<file path="config.mk">
export PLATFORM = asap7
export DESIGN_NAME = uart_rx_flat
export DESIGN_NICKNAME = d
export VERILOG_FILES = /design/src/rtl/uart_pkg.sv /design/src/rtl/uart_rx_if.sv /design/src/rtl/uart_rx_filter.sv /design/src/rtl/uart_rx.sv /design/src/flat_wrapper.sv
export SDC_FILE = /design/constraint.sdc
export NUM_CORES = 1
export LEC_CHECK = 0
export ABC_AREA = 0
export BUFFER_PORTS_ARGS = -buffer_cell BUFx2_ASAP7_75t_R
export CORE_AREA = 1 1 9.4 9.6
export CORNER = WC
export CTS_CLUSTER_SIZE = 16
export DETAILED_ROUTE_END_ITERATION = 10
export DIE_AREA = 0 0 10.4 10.6
export SLEW_MARGIN = 20
export SYNTH_ARGS = -nofsm -noshare
export SYNTH_HDL_FRONTEND = slang
export SYNTH_SLANG_ARGS = --single-unit
</file>
<file path="constraint.sdc">
# times in ps, capacitances in fF
create_clock -name clk -period 780 [get_ports clk]
set_input_delay 39 -clock clk [delete_from_list [all_inputs] [get_ports clk]]
set_output_delay 39 -clock clk [all_outputs]
set_load 5 [all_outputs]
</file>
<file path="src/rtl/uart_pkg.sv">
// Shared UART definitions: receiver FSM encoding and 8N1 frame constants,
// reused by both the transmitter and the receiver.
package uart_pkg;

  localparam int unsigned DEFAULT_OVERSAMPLE = 8;
  localparam int unsigned DATA_BITS          = 8;
  localparam logic        STOP_LEVEL         = 1'b1;

  typedef enum logic [2:0] {
    IDLE,
    START,
    DATA,
    STOP,
    BREAK
  } rx_state_e;

endpackage

</file>
<file path="src/rtl/uart_rx_if.sv">
// Receiver-side serial line and byte-output bundle. The master modport is
// the receiver, and the slave modport is the line driver/byte consumer.
interface uart_rx_if;
  import uart_pkg::*;

  logic                 RxD;
  logic [DATA_BITS-1:0] RxD_data;
  logic                 RxD_data_ready;
  logic                 RxD_frame_err;
  logic                 RxD_idle;

  modport master (
    input  RxD,
    output RxD_data,
    output RxD_data_ready,
    output RxD_frame_err,
    output RxD_idle
  );

  modport slave (
    output RxD,
    input  RxD_data,
    input  RxD_data_ready,
    input  RxD_frame_err,
    input  RxD_idle
  );

endinterface

</file>
<file path="src/rtl/uart_rx_filter.sv">
// Two-flop synchronizer for the asynchronous RxD pin followed by a 2-bit
// saturating majority filter that advances only on the oversample enable.
module uart_rx_filter (
  input  logic clk,
  input  logic rst,
  input  logic Baud8Tick,
  input  logic RxD,
  output logic rx_bit
);

  logic [1:0] sync;
  logic [1:0] cnt;
  logic [1:0] cnt_nxt;

  // Saturating up/down count toward the synchronized line level
  always_comb begin
    cnt_nxt = cnt;
    if (sync[1] && (cnt != 2'd3)) begin
      cnt_nxt = cnt + 2'd1;
    end else if (!sync[1] && (cnt != 2'd0)) begin
      cnt_nxt = cnt - 2'd1;
    end
  end

  // rx_bit only flips once the counter saturates, so it holds in between
  always_ff @(posedge clk) begin
    if (rst) begin
      sync   <= 2'b11;
      cnt    <= 2'd3;
      rx_bit <= 1'b1;
    end else begin
      sync <= {sync[0], RxD};
      if (Baud8Tick) begin
        cnt <= cnt_nxt;
        if (cnt_nxt == 2'd0) begin
          rx_bit <= 1'b0;
        end else if (cnt_nxt == 2'd3) begin
          rx_bit <= 1'b1;
        end
      end
    end
  end

endmodule

</file>
<file path="src/rtl/uart_rx.sv">
// 8N1 UART receiver: oversampled start/data/stop recovery, a one-cycle ready
// or frame-error strobe per frame, break suppression, and idle-line detection.
module uart_rx
  import uart_pkg::*;
#(
  parameter int unsigned OVERSAMPLE    = DEFAULT_OVERSAMPLE,
  parameter int unsigned IDLE_GAP_BITS = 16
) (
  input  logic       clk,
  input  logic       rst,
  input  logic       Baud8Tick,
  uart_rx_if.master  bus
);

  localparam int unsigned PHASE_W = $clog2(OVERSAMPLE);
  localparam int unsigned BIT_W   = $clog2(DATA_BITS);
  localparam int unsigned GAP_MAX = IDLE_GAP_BITS * OVERSAMPLE;
  localparam int unsigned GAP_W   = $clog2(GAP_MAX + 1);

  localparam logic [PHASE_W-1:0] PHASE_MID = PHASE_W'(OVERSAMPLE / 2 - 1);
  localparam logic [PHASE_W-1:0] PHASE_END = PHASE_W'(OVERSAMPLE - 1);
  localparam logic [BIT_W-1:0]   LAST_BIT  = BIT_W'(DATA_BITS - 1);
  localparam logic [GAP_W-1:0]   GAP_SAT   = GAP_W'(GAP_MAX);

  rx_state_e            state, state_n;
  logic [PHASE_W-1:0]   phase, phase_n;
  logic [BIT_W-1:0]     bitcnt, bitcnt_n;
  logic [DATA_BITS-1:0] shift_reg, shift_n;
  logic [DATA_BITS-1:0] data, data_n;
  logic [GAP_W-1:0]     gap, gap_n;
  logic                 ready, ready_n;
  logic                 ferr, ferr_n;
  logic                 idle, idle_n;
  logic                 rx_bit;

  uart_rx_filter u_filter (
    .clk       (clk),
    .rst       (rst),
    .Baud8Tick (Baud8Tick),
    .RxD       (bus.RxD),
    .rx_bit    (rx_bit)
  );

  // State register
  always_ff @(posedge clk) begin
    if (rst) begin
      state <= IDLE;
    end else begin
      state <= state_n;
    end
  end

  // Next-state and datapath decisions; everything advances only on a tick
  always_comb begin
    state_n  = state;
    phase_n  = phase;
    bitcnt_n = bitcnt;
    shift_n  = shift_reg;
    data_n   = data;
    gap_n    = gap;
    ready_n  = 1'b0;
    ferr_n   = 1'b0;

    if (Baud8Tick) begin
      if (state != IDLE) begin
        phase_n = phase + PHASE_W'(1);
      end
      unique case (state)
        IDLE: begin
          if (!rx_bit) begin
            state_n = START;
            phase_n = '0;
          end else if (gap != GAP_SAT) begin
            gap_n = gap + GAP_W'(1);
          end
        end
        START: begin
          // Half a bit in: a line that is high again was only a glitch
          if (phase == PHASE_MID) begin
            if (!rx_bit) begin
              state_n  = DATA;
              phase_n  = '0;
              bitcnt_n = '0;
            end else begin
              state_n = IDLE;
            end
          end
        end
        DATA: begin
          if (phase == PHASE_END) begin
            shift_n  = {rx_bit, shift_reg[DATA_BITS-1:1]};
            bitcnt_n = bitcnt + BIT_W'(1);
            if (bitcnt == LAST_BIT) begin
              state_n = STOP;
            end
          end
        end
        STOP: begin
          if (phase == PHASE_END) begin
            if (rx_bit == STOP_LEVEL) begin
              data_n  = shift_reg;
              ready_n = 1'b1;
              state_n = IDLE;
            end else begin
              ferr_n  = 1'b1;
              state_n = BREAK;
            end
          end
        end
        BREAK: begin
          // Hold here until the line recovers so a stuck-low line yields one error
          if (rx_bit) begin
            state_n = IDLE;
          end
        end
        default: state_n = IDLE;
      endcase
    end

    if (state_n != IDLE) begin
      gap_n = '0;
    end
    idle_n = (gap_n == GAP_SAT);
  end

  // Datapath and registered outputs
  always_ff @(posedge clk) begin
    if (rst) begin
      phase     <= '0;
      bitcnt    <= '0;
      shift_reg <= '0;
      data      <= '0;
      gap       <= '0;
      ready     <= 1'b0;
      ferr      <= 1'b0;
      idle      <= 1'b0;
    end else begin
      phase     <= phase_n;
      bitcnt    <= bitcnt_n;
      shift_reg <= shift_n;
      data      <= data_n;
      gap       <= gap_n;
      ready     <= ready_n;
      ferr      <= ferr_n;
      idle      <= idle_n;
    end
  end

  assign bus.RxD_data       = data;
  assign bus.RxD_data_ready = ready;
  assign bus.RxD_frame_err  = ferr;
  assign bus.RxD_idle       = idle;

endmodule

</file>
<file path="src/flat_wrapper.sv">
// flat-port wrapper written by rule: the top's interface ports become plain ports
module uart_rx_flat import uart_pkg::*;
#(
  parameter int unsigned OVERSAMPLE    = DEFAULT_OVERSAMPLE,
  parameter int unsigned IDLE_GAP_BITS = 16
)
  (clk, rst, Baud8Tick, bus_RxD, bus_RxD_data, bus_RxD_data_ready, bus_RxD_frame_err, bus_RxD_idle);
  uart_rx_if bus_i ();
  input  logic clk;
  input  logic rst;
  input  logic Baud8Tick;
  input wire logic [$bits(bus_i.RxD)-1:0] bus_RxD;
  output wire logic [$bits(bus_i.RxD_data)-1:0] bus_RxD_data;
  output wire logic [$bits(bus_i.RxD_data_ready)-1:0] bus_RxD_data_ready;
  output wire logic [$bits(bus_i.RxD_frame_err)-1:0] bus_RxD_frame_err;
  output wire logic [$bits(bus_i.RxD_idle)-1:0] bus_RxD_idle;
  assign bus_i.RxD = bus_RxD;
  assign bus_RxD_data = bus_i.RxD_data;
  assign bus_RxD_data_ready = bus_i.RxD_data_ready;
  assign bus_RxD_frame_err = bus_i.RxD_frame_err;
  assign bus_RxD_idle = bus_i.RxD_idle;
  uart_rx #(.OVERSAMPLE(OVERSAMPLE), .IDLE_GAP_BITS(IDLE_GAP_BITS)) u_core (.clk(clk), .rst(rst), .Baud8Tick(Baud8Tick), .bus(bus_i));
endmodule
</file>
* Yosys cells after proc, flatten, opt, wreduce, memory -nomap -nowiden
Index checks and enable logic that the tools add are counted.
** Word-level totals
- Logic and storage cells :: 78
- Output and inout port bits :: 11
- Bits of input ports :: 4
- Register bits after elaboration :: 41
** Operators by class
- Equality and inequality tests :: 14
- Reductions and logical operators :: 15
- Multiplexer cells :: 29
- Bitwise gates (word level) :: 3
- Add/subtract/negate cells :: 5
** Operators with widths (number)
- $mux 3 :: 14
- $mux 8 :: 5
- $pmux 3 s5 :: 1
- $pmux 3 s2 :: 2
- $eq 3x2->1 const B :: 3
- $eq 3x3->1 const B :: 3
- $add 8x1->8 const B :: 1
- $eq 8x8->1 const B :: 1
- $ne 8x8->1 const B :: 1
- $add 3x1->3 const B :: 2
- $mux 2 :: 3
- $reduce_bool 2->1 :: 3
- $reduce_bool 3->1 :: 2
- $reduce_and 5->1 :: 1
- $mux 1 :: 4
- $ne 2x1->1 const B :: 2
- $ne 2x2->1 const B :: 2
- $reduce_and 4->1 :: 1
- $reduce_or 4->1 :: 1
- $eq 3x1->1 const B :: 1
- $logic_not 3->1 :: 1
- $not 1->1 :: 3
- $reduce_and 3->1 :: 1
- $add 2x1->2 const B :: 1
- 6 further kinds :: 7

* Longest topological paths before layout
Gate-level depths: netlist of the first run.
- Depth after elaboration :: 8
- Depth in mapped cells :: 8
- Gate-level depth less buffers :: 5

* Cells and area by module
A second synthesis of the first run with hierarchy kept.
** Second synthesis, totals
- Cell total of the unflattened synthesis :: 254
- Area, all modules :: 31.332 sq um
** Modules (own cells, without submodules)
- uart_rx :: area each 28.373 sq um, cells each 232, instances 1, sequential area each 10.498 sq um
- uart_rx_filter :: area each 2.960 sq um, cells each 22, instances 1, sequential area each 1.458 sq um

* Least setup slack after synthesis of the first run
No wires, ideal clock.
- Kind :: reg2reg
- Start :: reg u_core.state[1]
- End :: reg u_core.gap[7]
- Data required time :: 750.2 ps
- Data arrival time :: 395.8 ps
- Stages on the path, launching flop included :: 7
- Library setup time :: 29.8 ps
- Path buffers :: 1
- Slack :: 354.4 ps
- Clock period less this slack :: 425.6 ps
- Path through :: DFFHQNx1 NAND3x2 OR5x1 BUFx6f OR5x1 XNOR2x1 AND3x2
** Between the ends
- Cells in the longest elaborated chain, start to end :: 6
- Elaborated cells between the ends (all ways) :: 17
- Those cells by class :: eq/ne (4); mux (11); reduce/logical (2)
** Ends and longest elaborated chain
- start: declaration :: line uart_rx.sv:25 : rx_state_e state, state_n;
- start signal: assignment :: line uart_rx.sv:49 : state <= state_n;
- $mux 3 :: line uart_rx.sv:93 : if (bitcnt == LAST_BIT) begin
- $mux 3 :: line uart_rx.sv:90 : if (phase == PHASE_END) begin
- $pmux 3 s5 :: line uart_rx.sv:68 : unique case (state)
- $mux 3 :: line uart_rx.sv:64 : if (Baud8Tick) begin
- $reduce_bool 3->1 :: line uart_rx.sv:120 : if (state_n != IDLE) begin
- $mux 8 * :: line uart_rx.sv:120
- end signal: assignment :: line uart_rx.sv:142 : gap <= gap_n;
- end: declaration :: line uart_rx.sv:30 : logic [GAP_W-1:0] gap, gap_n;
Mark *: on every way between the ends. The rest lies on a longest branch, timed or not.
A chain may end at the register's enable or synchronous reset.

* Worst setup path after layout of the first run
- Start :: reg u_core.state[0]
- End :: reg u_core.gap[6]
The elaborated chain is that of the path after synthesis.

==> reports/results.ini, run 1 <==
[cells_and_area]
fin_area_sq_um=32.0
finish.utilization=0.456
final_nets=232
layout-drive-gt1-share=0.301
fill_cells=354
area_growth_pct=4.93
n_antenna_cell=0

[floorplanning]
start_util=0.435
dieWidth_microns=10.4
fp.dieH_microns=10.6
boundaryPins=15
fp.coreArea_sq_um=70.1
dieArea_sq_um=110
row_count=31

[sta]
setup_viol=0
slew_viol_final=0
slew_headroom=0.278
fin_crit_ps=468
setup_tns_ps=0
rsz0062_at_grt=no
worstMarginPinSlew_ps=231
fin_skew_ps=8.67
hold_violations=0
maxClockFrequency_mhz=2140
fin_crit_sh=0.600

[yosys]
syn_area_per_cell_sq_um=0.129
yosys.area.top_type=DFFHQNx1
yosys_most_used_dff=DFFHQNx1
netlist_area_sq_um=30.5
synth.top_cell.area_share=0.392
synthTopCellsByArea=DFFHQNx1 (39%), OA211x2 (6.5%), INVx1 (4.9%)
ys_seq_area_frac=0.392
yosysMostFrequentCell=DFFHQNx1
async_flop_share=0
synth-seq-cells=41
synth_cells=236
yosysWarnings=1
syn_nets=240
synth_top_cells_by_count=DFFHQNx1 (41), INVx1 (34), BUFx2 (20)
yosysUniqueCellTypes=38

[pwr]
leakage_nw=409
cellPowerDensity_nw_per_um2=2960
ir_drop_uv=849

[route]
wl_per_cell_microns=1.45
dr.pass1.iters=4
drt_wl_total_microns=421
post_drt_via_cell_ratio=6.21
vias=1806
ant_nets=0
drt_iter0_markers=64
drc=0

[worst_setup_path]
cp.arrival_ps=527
crit_family=simple AND/OR/NAND/NOR gates
startpoint_type=flop
crit_buf_inv=1
end_kind=flop
worstPathCellList=INVx1 > AND5x2 > AOI221x1 > AND3x1 > AND4x2
critical_path_peak_fanout=9
critical-path-max-stage-delay_ps=136
critPathKind=flop to flop
cpMaxStageDelayCell=DFFHQNx1
required_ps=839

[flow_run]
maxCapViolations=0

[placement]
place_hpwl_microns=303
gp_congestion=0.509
place_area_sq_um=30.6
io_buffers=14

[clock_tree]
htree_levels=2
cts_tree=done
cts.clk_slew.worst_paths_ps=58
cts_resized=0
clockBufferDepth=2
clk_latency_ps=82
cts_root_buf=BUFx2
cts.sinks=41
numCtsBuffers=5

[run_status]
status=finished, final reports clean

[grt]
grt_pass1_wl_microns=710
grtUsageTotal=0.0489
gr-total-overflow=0
grt_max_degree=25
grt_pass1_vias=1638

[min_path]
hp-class=input port to flop

==> layout by cell type (no fill, tap or decap), drive strengths merged, types with 2 or more instances in the layout <==
cell / instances
OR5: 3
NOR2: 7
AND2: 6
AOI211: 2
AND3: 15
NAND2: 17
XOR2: 2
AO22: 2
AOI21: 3
OAI21: 8
XNOR2: 3
BUF: 24
OR2: 2
AO21: 13
INV: 34
AND5: 2
DFFHQN: 41
OR3: 4
AND4: 8
OA211: 17
OA21: 3
OR4: 6
AOI221: 2
==> metrics by stage <==
| stage | hold WS (ps) | setup slack (ps) | instances | total power (W) |
|---|---|---|---|---|
| floorplan | 55.4 | 354 | 236 | 0.0000566 |
| global placement | 77.8 | 308 | 281 | 0.0000568 |
| detailed placement | 78.9 | 302 | 281 | 0.0000568 |
| CTS | 8.85 | 312 | 291 | 0.0000954 |
| global route | 4.37 | 297 | 291 | 0.0000971 |
| finish | 11.1 | 312 | 291 | 0.0000947 |
==> worst register-to-register path, stage by stage (launching register included) <==
cell and delay [ps]:
DFFHQNx1 136, INVx1 61, AND5x2 62, AOI221x1 35
AND3x1 85, AND4x2 69
==> layout make-up <==
class | instances | area (sq um) | area share
Tap cell | 62 | 1.81 | 0.0565
Multi-Input combinational cell | 130 | 14.3 | 0.449
Sequential cell | 41 | 12.0 | 0.374
Timing Repair Buffer | 16 | 1.17 | 0.0365
Inverter | 34 | 1.49 | 0.0465
Clock buffer | 8 | 1.21 | 0.0378
==> path summary, 6_finish.rpt <==
check	start	endpoint	slack [ps]	depth (start not counted)
min	bus_RxD	u_core.u_filter.sync[0]	11	3
min reg2reg	u_core.u_filter.sync[0]	u_core.u_filter.sync[1]	70	1
max reg2reg	u_core.state[0]	u_core.gap[6]	312	5
max	u_core.state[0]	u_core.gap[6]	312	5
==> power by group <==
group | internal [W] | total (W) | switching [W] | leakage (nW)
Clock | 0.0000236 | 0.0000399 | 0.0000163 | 23.1
Sequential | 0.0000491 | 0.0000500 | 0.000000710 | 107
Combinational | 0.00000178 | 0.00000485 | 0.00000279 | 279
Total | 0.0000745 | 0.0000947 | 0.0000198 | 409
==> routing by layer <==
| layer | up-vias | track usage | wire length, microns |
|---|---|---|---|
| M7 | - | 0 | 0 |
| M2 | 964 | 0.111 | 189 |
| M6 | 0 | 0 | 0 |
| M3 | 62 | 0.0927 | 192 |
| M5 | 0 | 0.0162 | 10 |
| M1 | 768 | - | - |
| M4 | 12 | 0.0192 | 27 |
==> kinds of logic after synthesis <==
kind of cell             Yosys count  synth area share
buffers and inverters             65             0.137
XOR/XNOR                           5            0.0268
flip-flops                        41             0.392
AO/OA/AOI/OAI                     52             0.200
AND/OR/NAND/NOR                   72             0.239
adder cells (fa/ha/maj)            1           0.00431
==> timing repair <==
item	4_1_cts	5_1_grt
setup buffers	0	0
endpoints found under the hold margin	6	0
hold buffers	2	0
Power figures use the tool's default switching activity.
==> run 2, diff against run 1 <==
- ABC_AREA: 0 -> 1
- CORE_AREA: 1 1 9.4 9.6 -> 1 1 9.5 9.7
- DIE_AREA: 0 0 10.4 10.6 -> 0 0 10.5 10.7
- clock period: 780 -> 455 ps (I/O delays scaled with it)
==> reports/results.ini, run 2 <==
[run_status]
status=finished, final reports clean  ; unchanged

[route]
wl_per_cell_microns=1.39  ; was 1.45 microns
drt_wl_total_microns=447  ; was 421 microns
vias=1860  ; was 1806
drc=0  ; unchanged
drt_iter0_markers=31  ; was 64
post_drt_via_cell_ratio=5.78  ; was 6.21
dr.pass1.iters=3  ; was 4
ant_nets=0  ; unchanged

[yosys]
netlist_area_sq_um=31.3  ; was 30.5 sq um
synth_top_cells_by_count=DFFHQNx1 (41), NAND2x1 (33), INVx1 (29)  ; was DFFHQNx1 (41), INVx1 (34), BUFx2 (20)
syn_nets=251  ; was 240
yosysMostFrequentCell=DFFHQNx1  ; unchanged
yosys_most_used_dff=DFFHQNx1  ; unchanged
synthTopCellsByArea=DFFHQNx1 (38%), NAND2x1 (9.2%), NOR2x1 (7.0%)  ; was DFFHQNx1 (39%), OA211x2 (6.5%), INVx1 (4.9%)
synth_cells=247  ; was 236
ys_seq_area_frac=0.382  ; was 0.392
yosys.area.top_type=DFFHQNx1  ; unchanged
yosysUniqueCellTypes=28  ; was 38
yosysWarnings=1  ; unchanged
synth-seq-cells=41  ; unchanged
synth.top_cell.area_share=0.382  ; was 0.392
syn_area_per_cell_sq_um=0.127  ; was 0.129 sq um
async_flop_share=0  ; unchanged

[placement]
place_hpwl_microns=325  ; was 303 microns
dp.cells=311  ; was 281
place_ws_ps=37.3  ; was 302 ps
io_buffers=14  ; unchanged
gp_congestion=0.528  ; was 0.509

[pwr]
switchingPower_w=0.0000409  ; was 0.0000198 W
clockPowerShare=0.359  ; was 0.421
leakage_nw=401  ; was 409 nW
power.share.switching=0.255  ; was 0.209
ir_drop_uv=1880  ; was 849 uV
comb_power_share=0.105  ; was 0.051
cellPowerDensity_nw_per_um2=4720  ; was 2960 nW/um^2
internal_power_w=0.000119  ; was 0.0000745 W
seq_power_share=0.536  ; was 0.527
p_total_w=0.000161  ; was 0.0000947 W

[sta]
finalWorstSetupSlack_ps=26.8  ; was 312 ps
maxClockFrequency_mhz=2340  ; was 2140 MHz
rsz0062_at_grt=no  ; unchanged
slew_viol_final=0  ; unchanged
worstMarginPinSlew_ps=177  ; was 231 ps
setup_viol=0  ; unchanged
fin_crit_sh=0.941  ; was 0.600
setup_tns_ps=0  ; unchanged
slew_headroom=0.447  ; was 0.278
fin_skew_ps=9.65  ; was 8.67 ps
fin_crit_ps=428  ; was 468 ps
hold_violations=0  ; unchanged

[clock_tree]
postCtsSetupBuffers=0  ; unchanged
cts.sinks=41  ; unchanged
clk_latency_ps=83  ; was 82 ps
cts.clk_slew.worst_paths_ps=63  ; was 58 ps
hold_buffers=3  ; was 2
cts_root_buf=BUFx2  ; unchanged
clockBufferDepth=2  ; unchanged
htree_levels=2  ; unchanged
numCtsBuffers=5  ; unchanged
cts_resized=0  ; unchanged
cts_tree=done  ; unchanged

[worst_setup_path]
critical-path-max-stage-delay_ps=117  ; was 136 ps
end_kind=flop  ; unchanged
worstPathCellList=INVx2 > AND3x1 > NAND2x1 > NOR2x1 > INVx2 > AOI21x1  ; was INVx1 > AND5x2 > AOI221x1 > AND3x1 > AND4x2
r2r_start=u_core.state[1]  ; was u_core.state[0]
path_common_cell=INVx2
startpoint_type=flop  ; unchanged
required_ps=518  ; was 839 ps
critical_path_peak_fanout=10  ; was 9
cp.arrival_ps=491  ; was 527 ps
cpMaxStageDelayCell=DFFHQNx1  ; unchanged
critPathKind=flop to flop  ; unchanged
worstRegToRegCells=6  ; was 5
setup.worst_path.start=u_core.state[1]  ; was u_core.state[0]

[min_path]
hp-class=input port to flop  ; unchanged
hold_depth=4  ; was 3
hp-start=bus_RxD  ; unchanged

[floorplanning]
start_util=0.443  ; was 0.435
row_count=31  ; unchanged
fp.coreArea_sq_um=70.5  ; was 70.1 sq um
boundaryPins=15  ; unchanged
fp.dieH_microns=10.7  ; was 10.6 microns
dieWidth_microns=10.5  ; was 10.4 microns
dieArea_sq_um=112  ; was 110 sq um

[grt]
grt_pass1_vias=1783  ; was 1638
grt_max_degree=19  ; was 25
grtUsageTotal=0.0531  ; was 0.0489
gr-total-overflow=0  ; unchanged
grt_pass1_wl_microns=768  ; was 710 microns

[cells_and_area]
final_cell_mix=DFFHQNx1 (41), NAND2x1 (33), INVx1 (29)  ; was DFFHQNx1 (41), INVx1 (34), BUFx2 (21)
area_growth_pct=8.81  ; was 4.93%
fin_cells=322  ; was 291
final_nets=263  ; was 232
layout_commonest_cell=DFFHQNx1  ; unchanged
layout-drive-gt1-share=0.254  ; was 0.301
n_antenna_cell=0  ; unchanged

[flow_run]
maxCapViolations=0  ; unchanged

run 2: cell types whose count changed in the layout (fill, tap and decap cells not counted), sizes merged, moves of 3 or more:
cell / change
AO21: +7
AND3: -7
NOR2: +21
NAND2: +18
XNOR2: -3
OR5: -3
BUF: +3
AND4: -6
AOI21: +13
OA211: -6
OR4: -6
NAND3: +4
run 2: power groups by stage:
stage | logic (W) | clock network (W) | registers [W]
after floorplan | 0.0000150 | 0 | 0.0000895
after global placement | 0.0000167 | 0 | 0.0000897
after detailed placement | 0.0000167 | 0 | 0.0000897
after CTS | 0.0000170 | 0.0000588 | 0.0000861
after global routing | 0.0000179 | 0.0000610 | 0.0000863
final | 0.0000169 | 0.0000576 | 0.0000861
run 2: per-stage QoR:
step	hold slack, ps	util	area (sq um)
global placement	64.7	0.465	32.8
finish	18.1	0.482	34.0
detailed placement	64.6	0.465	32.8
global route	13.0	0.482	34.0
floorplan	39.1	-	31.3
CTS	15.6	0.482	34.0
run 2: worst max-delay path, delay by kind of cell (launching register included):
family / cells / cell delay (ps)
and+or+nand+nor: 3 / 173
DFF: 1 / 117
buffers and inverters: 2 / 91
AOI/OAI and AO/OA: 1 / 25
run 2: per-layer routing:
layer / share of wire / track usage / routed length (microns) / vias to the layer above
M1: - / - / - / 809
M2: 0.48 / 0.124 / 213 / 995
M3: 0.45 / 0.0994 / 201 / 43
M4: 0.045 / 0.0202 / 20 / 13
M5: 0.025 / 0.0161 / 11 / 0
M6: 0 / 0 / 0 / 0
M7: 0 / 0 / 0 / -
run 2: final timing paths:
check | end | slack (ps)
setup / recovery | u_core.shift_reg[6] | 27
setup reg to reg | u_core.shift_reg[6] | 27
hold / removal | u_core.u_filter.sync[0] | 18
hold reg to reg | u_core.u_filter.sync[1] | 66
run 2: final cells by class:
| cell class | instances | area [sq um] |
|---|---|---|
| repair buffers | 21 | 1.55 |
| well taps | 62 | 1.81 |
| inverters | 34 | 1.56 |
| flip-flops and latches | 41 | 12.0 |
| clock buffers | 6 | 0.802 |
| multi-input cells | 156 | 16.2 |
| clock inverters | 2 | 0.175 |
| fillers | 377 | 36.5 |
run 2: logic make-up after synthesis:
| logic type | after synthesis | synth area share |
|---|---|---|
| AND/OR/NAND/NOR | 92 | 0.290 |
| AO/OA/AOI/OAI | 61 | 0.212 |
| buffers and inverters | 50 | 0.100 |
| flip-flops | 41 | 0.382 |
| XOR/XNOR | 3 | 0.0154 |
==> run 3, diff against run 2 <==
- clock period: 455 -> 485 ps (I/O delays scaled with it)
==> reports/results.ini, run 3 (synthesis gave the netlist of run 2 again) <==
[sta]
maxClockFrequency_mhz=2280  ; was 2340 MHz
fin_skew_ps=9.58  ; was 9.65 ps
setup_viol=0  ; unchanged
setup_tns_ps=0  ; unchanged
slew_viol_final=0  ; unchanged
hold_violations=0  ; unchanged
worstMarginPinSlew_ps=204  ; was 177 ps
finalWorstSetupSlack_ps=47.3  ; was 26.8 ps
fin_crit_sh=0.902  ; was 0.941
hold_slack_ps=14.5  ; was 18.1 ps
rsz0062_at_grt=no  ; unchanged
fin_crit_ps=438  ; was 428 ps
slew_headroom=0.362  ; was 0.447

[floorplanning]
start_util=0.443  ; unchanged
fp.coreArea_sq_um=70.5  ; unchanged
dieWidth_microns=10.5  ; unchanged
fp.dieH_microns=10.7  ; unchanged
dieArea_sq_um=112  ; unchanged
row_count=31  ; unchanged
boundaryPins=15  ; unchanged

[route]
wl_per_cell_microns=1.43  ; was 1.39 microns
post_drt_via_cell_ratio=5.93  ; was 5.78
routed.top_layer=M5  ; unchanged
drt_wl_total_microns=458  ; was 447 microns
drt_iter0_markers=49  ; was 31
vias=1898  ; was 1860
routed-wl-m4_microns=24  ; was 20 microns
dr_wl_m3_microns=214  ; was 201 microns
dr.pass1.iters=3  ; unchanged
ant_nets=0  ; unchanged
wl_m2_microns=208  ; was 213 microns
drc=0  ; unchanged

[grt]
grt_pass1_vias=1765  ; was 1783
gr-total-overflow=0  ; unchanged
grt_max_degree=19  ; unchanged
grtUsageTotal=0.0537  ; was 0.0531
grt_pass1_wl_microns=777  ; was 768 microns

[cells_and_area]
area_growth_pct=9.14  ; was 8.81%
seq_area_sq_um=12.0  ; unchanged
final_cell_mix=DFFHQNx1 (41), NAND2x1 (33), INVx1 (29)  ; unchanged
final_nets=261  ; was 263
layout-drive-gt1-share=0.248  ; was 0.254
layout_commonest_cell=DFFHQNx1  ; unchanged
multi_input_area_sq_um=16.2  ; unchanged
fill_cells=362  ; was 377
fin_area_sq_um=34.1  ; was 34.0 sq um
n_antenna_cell=0  ; unchanged

[placement]
gp_congestion=0.539  ; was 0.528
place_area_sq_um=32.7  ; was 32.8 sq um
place_ws_ps=64.5  ; was 37.3 ps
place_hpwl_microns=325  ; about the same
io_buffers=14  ; unchanged

[worst_setup_path]
reg2reg_slack_ps=47  ; was 27 ps
critPathKind=flop to flop  ; unchanged
cp.arrival_ps=498  ; was 491 ps
required_ps=545  ; was 518 ps
end_kind=flop  ; unchanged
startpoint_type=flop  ; unchanged
critical_path_peak_fanout=6  ; was 10

[flow_run]
maxCapViolations=0  ; unchanged

[clock_tree]
postCtsSetupBuffers=0  ; unchanged
cts_tree=done  ; unchanged
clockBufferDepth=2  ; unchanged
cts_root_buf=BUFx2  ; unchanged
cts.clk_slew.worst_paths_ps=69  ; was 63 ps
cts.sinks=41  ; unchanged
clk_latency_ps=84  ; was 83 ps
numCtsBuffers=5  ; unchanged
htree_levels=2  ; unchanged

[pwr]
p_total_w=0.000154  ; was 0.000161 W
cellPowerDensity_nw_per_um2=4500  ; was 4720 nW/um^2
ir_drop_uv=1140  ; was 1880 uV
leakage_nw=399  ; was 401 nW

[run_status]
status=finished, final reports clean  ; unchanged

[min_path]
hp-class=input port to flop  ; unchanged

[run 3: changes by cell type in the layout (fill, tap and decap cells not counted)]
cell / delta
BUFx2: -2
CKINVDCx5p33: +1
INVx3: -1
[run 3: final cells by class]
cell class / count / area share
clock inverters: 2 / 0.0124
well taps: 62 / 0.0530
flip-flops and latches: 41 / 0.350
clock buffers: 6 / 0.0235
multi-input cells: 156 / 0.474
repair buffers: 19 / 0.0410
inverters: 34 / 0.0457
[run 3: final timing paths]
path / from / to / cells after the start
max reg2reg: u_core.state[0] / u_core.gap[0] / 9
min reg2reg: u_core.u_filter.sync[0] / u_core.u_filter.sync[1] / 1
max: u_core.state[0] / u_core.gap[0] / 9
min: bus_RxD / u_core.u_filter.sync[0] / 4
[run 3: routing by layer]
metal / track usage / vias up
M7: 0 / -
M6: 0 / 0
M5: 0.0149 / 0
M4: 0.0188 / 11
M3: 0.104 / 64
M2: 0.124 / 1018
M1: - / 805
[run 3: timing repair]
item | CTS | global route
endpoints found under the hold margin | 2 | 0
resized for setup | 0 | 0
hold buffers | 3 | 0
[run 3: critical path, cell delays in order, from the launching register on]
cell      delay [ps]
DFFHQNx1         121
INVx1             37
NAND3x1           43
NOR2x1            36
AND2x2            39
INVx1             17
AOI21x1           23
NOR2x2            36
NAND3x2           36
NOR2x1            24
[run 3: through the flow]
step,instances,util
6_report,320,0.484
5_1_grt,320,0.484
4_1_cts,320,0.484
3_5_place_dp,309,0.463
3_3_place_gp,309,0.463
2_1_floorplan,247,-
[run 3: power breakdown]
| part | leakage [nW] | total (W) | switching (W) | internal [W] |
|---|---|---|---|---|
| Clock | 18.3 | 0.0000570 | 0.0000299 | 0.0000271 |
| Sequential | 108 | 0.0000808 | 0.00000123 | 0.0000795 |
| Combinational | 273 | 0.0000157 | 0.00000950 | 0.00000596 |
| Total | 399 | 0.000154 | 0.0000406 | 0.000113 |
